$ cat config.mk
export PLATFORM = ihp-sg13g2
export DESIGN_NAME = image_frame_streamer
export DESIGN_NICKNAME = d
export VERILOG_FILES = /design/src/rtl/image_frame_streamer.sv
export SDC_FILE = /design/constraint.sdc
export NUM_CORES = 2
export LEC_CHECK = 0
export BUFFER_PORTS_ARGS = -buffer_cell sg13g2_buf_1
export CAP_MARGIN = 20
export CORE_UTILIZATION = 50
export CTS_CLUSTER_SIZE = 7
export DETAILED_ROUTE_END_ITERATION = 6
export PLACE_DENSITY = 0.75
export SLEW_MARGIN = 30
export SYNTH_ARGS = -nofsm -noshare
export SYNTH_HDL_FRONTEND = slang
export SYNTH_SLANG_ARGS = --single-unit
$ cat constraint.sdc
create_clock -name clk -period 2.75 [get_ports clk]
set_input_delay 0.1375 -clock clk [delete_from_list [all_inputs] [get_ports clk]]
set_output_delay 0.1375 -clock clk [all_outputs]
set_load 0.01 [all_outputs]
$ cat src/rtl/image_frame_streamer.sv
// Captures a 32x32 binary frame, finds the bounding box of set pixels, and streams the
// glyph-centred frame one pixel per valid/ready handshake in raster order.
module image_frame_streamer #(
    parameter int unsigned PIXEL_W   = 8,
    parameter int unsigned ON_VALUE  = 255,
    parameter int unsigned CENTER_EN = 1
) (
    input  logic               clk,
    input  logic               rst_n,
    input  logic               start,
    input  logic [1023:0]      image_in,
    output logic               pix_valid,
    input  logic               pix_ready,
    output logic [PIXEL_W-1:0] pix_data,
    output logic [9:0]         pix_index,
    output logic               pix_last,
    output logic               busy,
    output logic               done,
    output logic               empty_image
);

    localparam logic [PIXEL_W-1:0] OnPix = PIXEL_W'(ON_VALUE);

    typedef enum logic [2:0] {StIdle, StScan, StCalc, StStream, StDone} state_e;

    state_e              state_q;
    logic [1023:0]       cap_q;
    logic [4:0]          row_q;
    logic [4:0]          top_q;
    logic [4:0]          bot_q;
    logic [31:0]         col_acc_q;
    logic signed [6:0]   dx_q;
    logic signed [6:0]   dy_q;

    logic [31:0]         row_bits;
    logic                row_or;
    logic [4:0]          left;
    logic [4:0]          right;
    logic                any_set;
    logic signed [7:0]   sum_x;
    logic signed [7:0]   sum_y;
    logic [9:0]          nxt_idx;
    logic signed [7:0]   src_r;
    logic signed [7:0]   src_c;
    logic                src_in;
    logic                nxt_bit;

    // Pixel p lives at cap_q[1023-p], and 1023-p == ~p for a 10-bit p.
    always_comb begin
        row_bits = '0;
        for (int c = 0; c < 32; c++) begin
            row_bits[c] = cap_q[~{row_q, 5'(c)}];
        end
        row_or = |row_bits;
    end

    always_comb begin
        left  = 5'd0;
        right = 5'd0;
        for (int c = 31; c >= 0; c--) begin
            if (col_acc_q[c]) left = 5'(c);
        end
        for (int c = 0; c < 32; c++) begin
            if (col_acc_q[c]) right = 5'(c);
        end
        any_set = |col_acc_q;
        sum_x   = 8'sd31 - $signed({3'b000, left}) - $signed({3'b000, right});
        sum_y   = 8'sd31 - $signed({3'b000, top_q}) - $signed({3'b000, bot_q});
    end

    // Source pixel for the beat that will be presented after the next accepting edge.
    always_comb begin
        nxt_idx = pix_valid ? (pix_index + 10'd1) : 10'd0;
        src_r   = $signed({3'b000, nxt_idx[9:5]}) - $signed({dy_q[6], dy_q});
        src_c   = $signed({3'b000, nxt_idx[4:0]}) - $signed({dx_q[6], dx_q});
        src_in  = (src_r[7:5] == 3'b000) && (src_c[7:5] == 3'b000);
        nxt_bit = src_in && cap_q[~{src_r[4:0], src_c[4:0]}];
    end

    always_ff @(posedge clk or negedge rst_n) begin
        if (!rst_n) begin
            state_q     <= StIdle;
            cap_q       <= '0;
            row_q       <= '0;
            top_q       <= '0;
            bot_q       <= '0;
            col_acc_q   <= '0;
            dx_q        <= '0;
            dy_q        <= '0;
            pix_valid   <= 1'b0;
            pix_data    <= '0;
            pix_index   <= '0;
            pix_last    <= 1'b0;
            busy        <= 1'b0;
            done        <= 1'b0;
            empty_image <= 1'b0;
        end else begin
            unique case (state_q)
                StIdle: begin
                    done <= 1'b0;
                    if (start) begin
                        cap_q     <= image_in;
                        col_acc_q <= '0;
                        top_q     <= 5'd31;
                        bot_q     <= 5'd0;
                        row_q     <= 5'd0;
                        busy      <= 1'b1;
                        state_q   <= StScan;
                    end
                end
                StScan: begin
                    if (row_or) begin
                        if (row_q < top_q) top_q <= row_q;
                        bot_q <= row_q;
                    end
                    col_acc_q <= col_acc_q | row_bits;
                    row_q     <= row_q + 5'd1;
                    if (row_q == 5'd31) state_q <= StCalc;
                end
                StCalc: begin
                    empty_image <= ~any_set;
                    // Floor of a signed halving is just dropping the LSB.
                    if (any_set && (CENTER_EN != 0)) begin
                        dx_q <= sum_x[7:1];
                        dy_q <= sum_y[7:1];
                    end else begin
                        dx_q <= '0;
                        dy_q <= '0;
                    end
                    state_q <= StStream;
                end
                StStream: begin
                    if (!pix_valid || pix_ready) begin
                        if (pix_valid && pix_last) begin
                            pix_valid <= 1'b0;
                            pix_last  <= 1'b0;
                            done      <= 1'b1;
                            state_q   <= StDone;
                        end else begin
                            pix_valid <= 1'b1;
                            pix_index <= nxt_idx;
                            pix_data  <= nxt_bit ? OnPix : '0;
                            pix_last  <= (nxt_idx == 10'd1023);
                        end
                    end
                end
                StDone: begin
                    done    <= 1'b0;
                    busy    <= 1'b0;
                    state_q <= StIdle;
                end
                default: state_q <= StIdle;
            endcase
        end
    end

endmodule

[After elaboration in Yosys (flattened, before gate mapping)]
Index checks and enable logic that the tools add are counted.
Widths: inputs -> output; s select.
Storage, ports and cells
  bits in registers: 1111
  bits of input ports: 1028
  output and inout port bits: 23
  word-level logic and storage cells: 283
Operators by class
  add/sub/neg operators: 8
  magnitude comparators: 34
  equal/unequal tests: 12
  mux-type cells: 155
  bitwise operators: 36
  reduce and logical (&&, ||, !) cells: 23
Operator list (count)
  $lt 10x11->1 const B: 33
  $mux 5: 67
  $bmux 1 s10: 33
  $not 10->10: 33
  $pmux 32 s2: 1
  $reduce_or 32->1: 2
  $mux 1: 39
  $mux 32: 1
  $or 32x32->32: 1
  $pmux 5 s2: 3
  $sub 6x7->8: 2
  $mux 7: 2
  $sub 6x6->7: 2
  $mux 3: 4
  $ne 2x2->1 const B: 6
  $pmux 3 s4: 1
  $sub 5x5->6 const A: 2
  $add 10x1->10 const B: 1
  $eq 10x10->1 const B: 1
  $mux 10: 1
  $logic_not 3->1: 3
  $reduce_and 3->1: 3
  $mux 8: 1
  $reduce_and 2->1: 4
  14 further kinds: 22

[Depth between registers and ports, before layout]
  depth after elaboration: 35
  mapped depth: 17
  depth with buffers taken out: 11

[Least setup slack after synthesis]
OpenSTA, ideal clock, no wires.
  kind: register to register
  start: reg pix_index[1]
  end: reg pix_data[6]
  setup time: 121 ps
  data arrival time: 2066 ps
  data required time: 2629 ps
  setup slack: 562 ps
  stages on the path, launching flop included: 15
  buffers on the path: 4
  clock period less this slack: 2188 ps
  cell sequence: dfrbpq_1 > buf_16 > nand2_2 > a21o_1 > a221oi_1 > buf_2 > buf_8 > buf_4 > mux4_1 > mux4_1 > mux4_1 > mux4_1 > nor2_1 > nor4_2 > or3_1
Between the ends
  cells in the longest elaborated chain, start to end: 8
  elaborated cells between the ends (all ways): 12
  classes of those cells: add/sub (3); mux (4); bitwise (1); reduce/logical (4)
RTL lines
  start: declaration: line 15  | output logic [9:0] pix_index,
  start signal: assignment: line 141  | pix_index <= nxt_idx;
  $add 10x1->10 *: line 73  | nxt_idx = pix_valid ? (pix_index + 10'd1) : 10'd0;
  $mux 10 *: line 73
  $sub 6x7->8 (on tied branches): line 75, 74
  $not 10->10: line 77  | nxt_bit = src_in && cap_q[~{src_r[4:0], src_c[4:0]}];
  $bmux 1 s10: line 77
  $mux 1 (implied by the code): line 77
  $logic_and 1x1->1 *: line 77
  $mux 8 *: line 142  | pix_data <= nxt_bit ? OnPix : '0;
  end signal: assignment: line 142
  end: declaration: line 14  | output logic [PIXEL_W-1:0] pix_data,
Every way passes the cells marked *; elsewhere a longest branch is shown, timed or not. The select of a mux whose other input is x is not followed.
A chain may end at the register's enable or synchronous reset.

[Worst setup path in the final report]
  start: reg row_q[2]
  end: reg bot_q[0]
Between the ends
  cells in the longest elaborated chain, start to end: 6
  elaborated cells between the ends (all ways): 99
  classes of those cells: eq/ne (1); mux (64); bitwise (32); reduce/logical (2)
RTL lines
  start: declaration: line 28  | logic [4:0] row_q;
  start signal: assignment: line 117  | row_q <= row_q + 5'd1;
  $not 10->10: line 52  | row_bits[c] = cap_q[~{row_q, 5'(c)}];
  $bmux 1 s10: line 52
  $mux 1 (implied by the code): line 52
  $reduce_or 32->1 *: line 54  | row_or = |row_bits;
  $ne 2x2->1 (no line) *
  $reduce_and 3->1 (no line) *
  end signal: assignment: line 114  | bot_q <= row_q;
  end: declaration: line 30  | logic [4:0] bot_q;
Marks and branches as above.

==> flow_summary.yaml <==
setup_path:
  worst_ep_required_time_ns: 3.02
  cpMaxStageDelayCell: "mux4_1"
  path_class: "reg -> reg"
  timing.critical_path.cells: "buf_8 > buf_8 > buf_4 > buf_4 > mux4_1 > mux4_1 > and2_1 > a21oi_1 > nand3_1 > nor4_2 > nand4_1 > o21ai_1 > buf_2 > buf_1 > nand2_1 > o21ai_1"
  end_kind: "register"
  critical_path.max_stage_delay_ns: 0.29
  reg2reg_depth: 16
  timing.critical_path.from_type: "register"
  timing.rr.start: "row_q[2]"
  r2r_slack_ns: 0.04
  worst_r2r_endpoint: "bot_q[0]"
  critical_path.max_fanout: 8
  arrival_ns: 2.98
sta:
  drv_fanout: 1
  worstMarginPinSlew_ns: 0.522
  timing.clock.skew_ns: 0.0179
  timing.slew.headroom: 0.792
  final.period_utilization: 0.985
  maximum_clock_frequency_mhz: 369
  drv_slew: 0
  tmin_final_ns: 2.71
  hold_viol: 0
  setup_viol: 0
global_route:
  total_overflow_reported_by_the_global_router: 0
  use_metal4: 0.0644
  most_crowded_layer_after_global_routing: "Metal2"
  first_global_vias: 51527
  grt_antenna_before_repair: 7
  grt_pass1_wl_mm: 523
  grt_start_max_net_pins: 17
  grt_util_all_layers: 0.193
  grt.metal2_usage: 0.459
  groute.layer.metal3.usage: 0.269
floorplan:
  floorplan.die_area_sq_um: 252000
  num_io_pins: 1051
  die_width_um: 502
  initial_core_util: 0.503
  die_h_um: 502
  placementRows: 123
  inserted_tap_cell_count: 0
  core_area_sq_um: 217000
pwr:
  max_rail_drop_vdd_uv: 5830
  logic_pwr_share: 0.152
  power_switching_mw: 8.30
  netSwitchingFraction: 0.183
  power_frac_clock: 0.371
  power_density_nw_per_um2: 314
  power_leakage_nw: 5950
  seq_power_share: 0.477
  power.internal_mw: 37.1
synth:
  synth-seq-area-share: 0.494
  yosys_warnings: 1
  post_syn_area_sq_um: 109000
  postSynthCellCount: 3937
  number_of_synthesized_register_bits: 1100
  synth_top_flop_cell: "dfrbpq_1"
  syn_nets: 4965
  yosys.cell_types.count: 39
  syn_avg_cell_area_sq_um: 27.7
outcome:
  violations_in_the_final_reports: "fanout limit"
  run_status: "finished with violations"
clocking:
  cts.sinks: 1100
  ctsHtreeMaxLevel: 5
  tritoncts_buffer_count: 207
  cts_max_path_buffers: 4
  clk_pin_slew_worst_paths_ns: 0.03
  worstSkewPairLatency_ns: 0.43
  cts-root-buf: "buf_16"
  cts_tree: "done"
hold_path:
  min_path_type: "in -> reg"
  min_delay_path_depth: 3
  timing.hold.worst.start: "image_in[93]"
  whs_endpoint: "cap_q[93]"
place:
  port_buffer_count: 1050
  finalWeightedCongestion: 0.624
  post-place-cells: 5333
  cell_area_placed_sq_um: 118000
  detailedPlacementHpwl_mm: 273
detailed_routing:
  vias: 52731
  drc: 0
  wl_mm: 392
  route.antenna.remaining_nets: 0
  avgViaCountPerCell: 8.01
  drt-wirelength-per-cell_um: 59.5
  drt-initial-drc-count: 5950
  dr.pass1.iters: 5
final_layout:
  areaGrowthSynthToFinish_pct: 32.7
  design_area_sq_um: 145000
  final_layout_size_suffix_gt1_frac: 0.0728
  final.fill_count: 8436
  instances_no_fill: 6587
  number_of_nets_in_the_final_layout: 7607
flow_run:
  drv_cap: 0
[cells in the final DEF (no fill, tap or decap), types with 6 or more instances in the layout]
| cell type | Yosys | layout |
|---|---|---|
| nor3_1 | 28 | 28 |
| xnor2_1 | 22 | 22 |
| buf_16 | 18 | 210 |
| xor2_1 | 13 | 13 |
| buf_1 | 199 | 1565 |
| or2_1 | 12 | 12 |
| buf_4 | 64 | 53 |
| a21oi_2 | 3 | 7 |
| a22oi_1 | 18 | 18 |
| and2_1 | 25 | 25 |
| nand2b_1 | 32 | 32 |
| nor2_1 | 62 | 62 |
| nand3_1 | 18 | 18 |
| mux2_1 | 1154 | 1150 |
| nor2b_1 | 16 | 16 |
| buf_2 | 48 | 132 |
| nor4_1 | 9 | 8 |
| inv_1 | 57 | 58 |
| nand2_1 | 109 | 109 |
| a21oi_1 | 66 | 62 |
| dlygate4sd3_1 | 0 | 1026 |
| a221oi_1 | 28 | 28 |
| mux4_1 | 598 | 598 |
| nand4_1 | 12 | 12 |
| antennanp | 0 | 6 |
| nand3b_1 | 6 | 6 |
| a21o_1 | 17 | 17 |
| o21ai_1 | 108 | 108 |
| dfrbpq_1 | 1100 | 1096 |
| buf_8 | 64 | 50 |
[cells in the mapped netlist, types with 32 or more instances]
master / instances / area, sq um
nand2b_1: 32 / 290
a21oi_1: 66 / 599
buf_4: 64 / 929
inv_1: 57 / 310
nor2_1: 62 / 450
o21ai_1: 108 / 980
buf_8: 64 / 1510
mux4_1: 598 / 22800
nand2_1: 109 / 791
buf_2: 48 / 435
buf_1: 199 / 1440
dfrbpq_1: 1100 / 53900
mux2_1: 1154 / 20900
[worst max-delay path by stage]
stage / startpoint / to / slack (ns)
2_1_floorplan: pix_index[1] / pix_data[6] / 0.56
3_3_place_gp: pix_valid / pix_data[6] / -0.007
3_5_place_dp: pix_index[1] / pix_data[6] / -0.007
4_1_cts: pix_index[1] / pix_data[6] / 0.003
5_1_grt: dx_q[0] / pix_data[6] / -0.02
6_report: row_q[2] / bot_q[0] / 0.04
[kinds of logic (layout without fill, tap and decap cells)]
group                     Yosys count  in the layout  synth area share
DFF                              1100           1100             0.494
buffers and inverters             453           3097            0.0501
and+or+nand+nor                   355            355            0.0284
muxes                            1753           1753             0.401
xor gates and xnor gates           35             35           0.00465
other                               0              6                 0
AOI/OAI and AO/OA                 241            241            0.0225
[what timing repair did]
action / 4_1_cts / 5_1_grt
setup endpoints to repair: 3 / 10
setup buffers: 2 / 9
endpoints found under the hold margin: 1026 / 0
hold buffers: 1026 / 0
gates resized for setup: 2 / 79
pin swaps: 1 / 14
[power groups by stage]
stage	Combinational [mW]	Clock [mW]	Sequential, mW
CTS	6.65	16.3	21.7
finish	6.90	16.9	21.7
global placement	5.67	0	21.8
global route	7.05	17.3	21.7
detailed placement	5.72	0	21.8
floorplan	4.48	0	21.8
[cell type report]
type / count / area (sq um) / area share
timing repair buffer: 2826 / 31300 / 0.216
multi-input combinational: 2384 / 49800 / 0.344
clock inverter: 1 / 5.44 / 0.0000376
clock buffer: 210 / 9530 / 0.0657
sequential: 1100 / 53900 / 0.372
antenna: 6 / 32.7 / 0.000225
inverter: 60 / 332 / 0.00229
[stage by stage]
| step | util | setup TNS [ns] | hold slack [ns] | setup slack (ns) | total power, mW |
|---|---|---|---|---|---|
| floorplan | - | 0 | 0.223 | 0.562 | 26.3 |
| CTS | 0.666 | 0 | 0.133 | 0.00299 | 44.6 |
| global route | 0.668 | -0.0221 | 0.143 | -0.0199 | 46.0 |
| finish | 0.668 | 0 | 0.261 | 0.0401 | 45.4 |
| detailed placement | 0.545 | -0.00706 | 0.310 | -0.00706 | 27.6 |
| global placement | 0.545 | -0.00692 | 0.302 | -0.00692 | 27.5 |
[state kept, by name, indices dropped and copies added, names as in the netlist]
register / count
pix_last: 1
pix_data: 1
cap_q: 1024
pix_index: 10
top_q: 5
busy: 1
dy_q: 5
row_q: 5
state_q: 3
dx_q: 5
empty_image: 1
bot_q: 5
done: 1
pix_valid: 1
col_acc_q: 32
[worst max-delay path, delay by kind of cell, from the launching register on]
kind | cells | cell delay [ns]
mux | 2 | 0.45
buf+inv | 6 | 0.82
compound gates | 3 | 0.32
flops | 1 | 0.23
simple gates | 5 | 0.76
[layer usage]
| layer | up-vias | wire, um |
|---|---|---|
| Metal5 | - | 1200 |
| Metal4 | 112 | 57800 |
| Metal3 | 4262 | 153000 |
| Metal2 | 26340 | 180000 |
| Metal1 | 22017 | - |
Power figures use the tool's default switching activity.
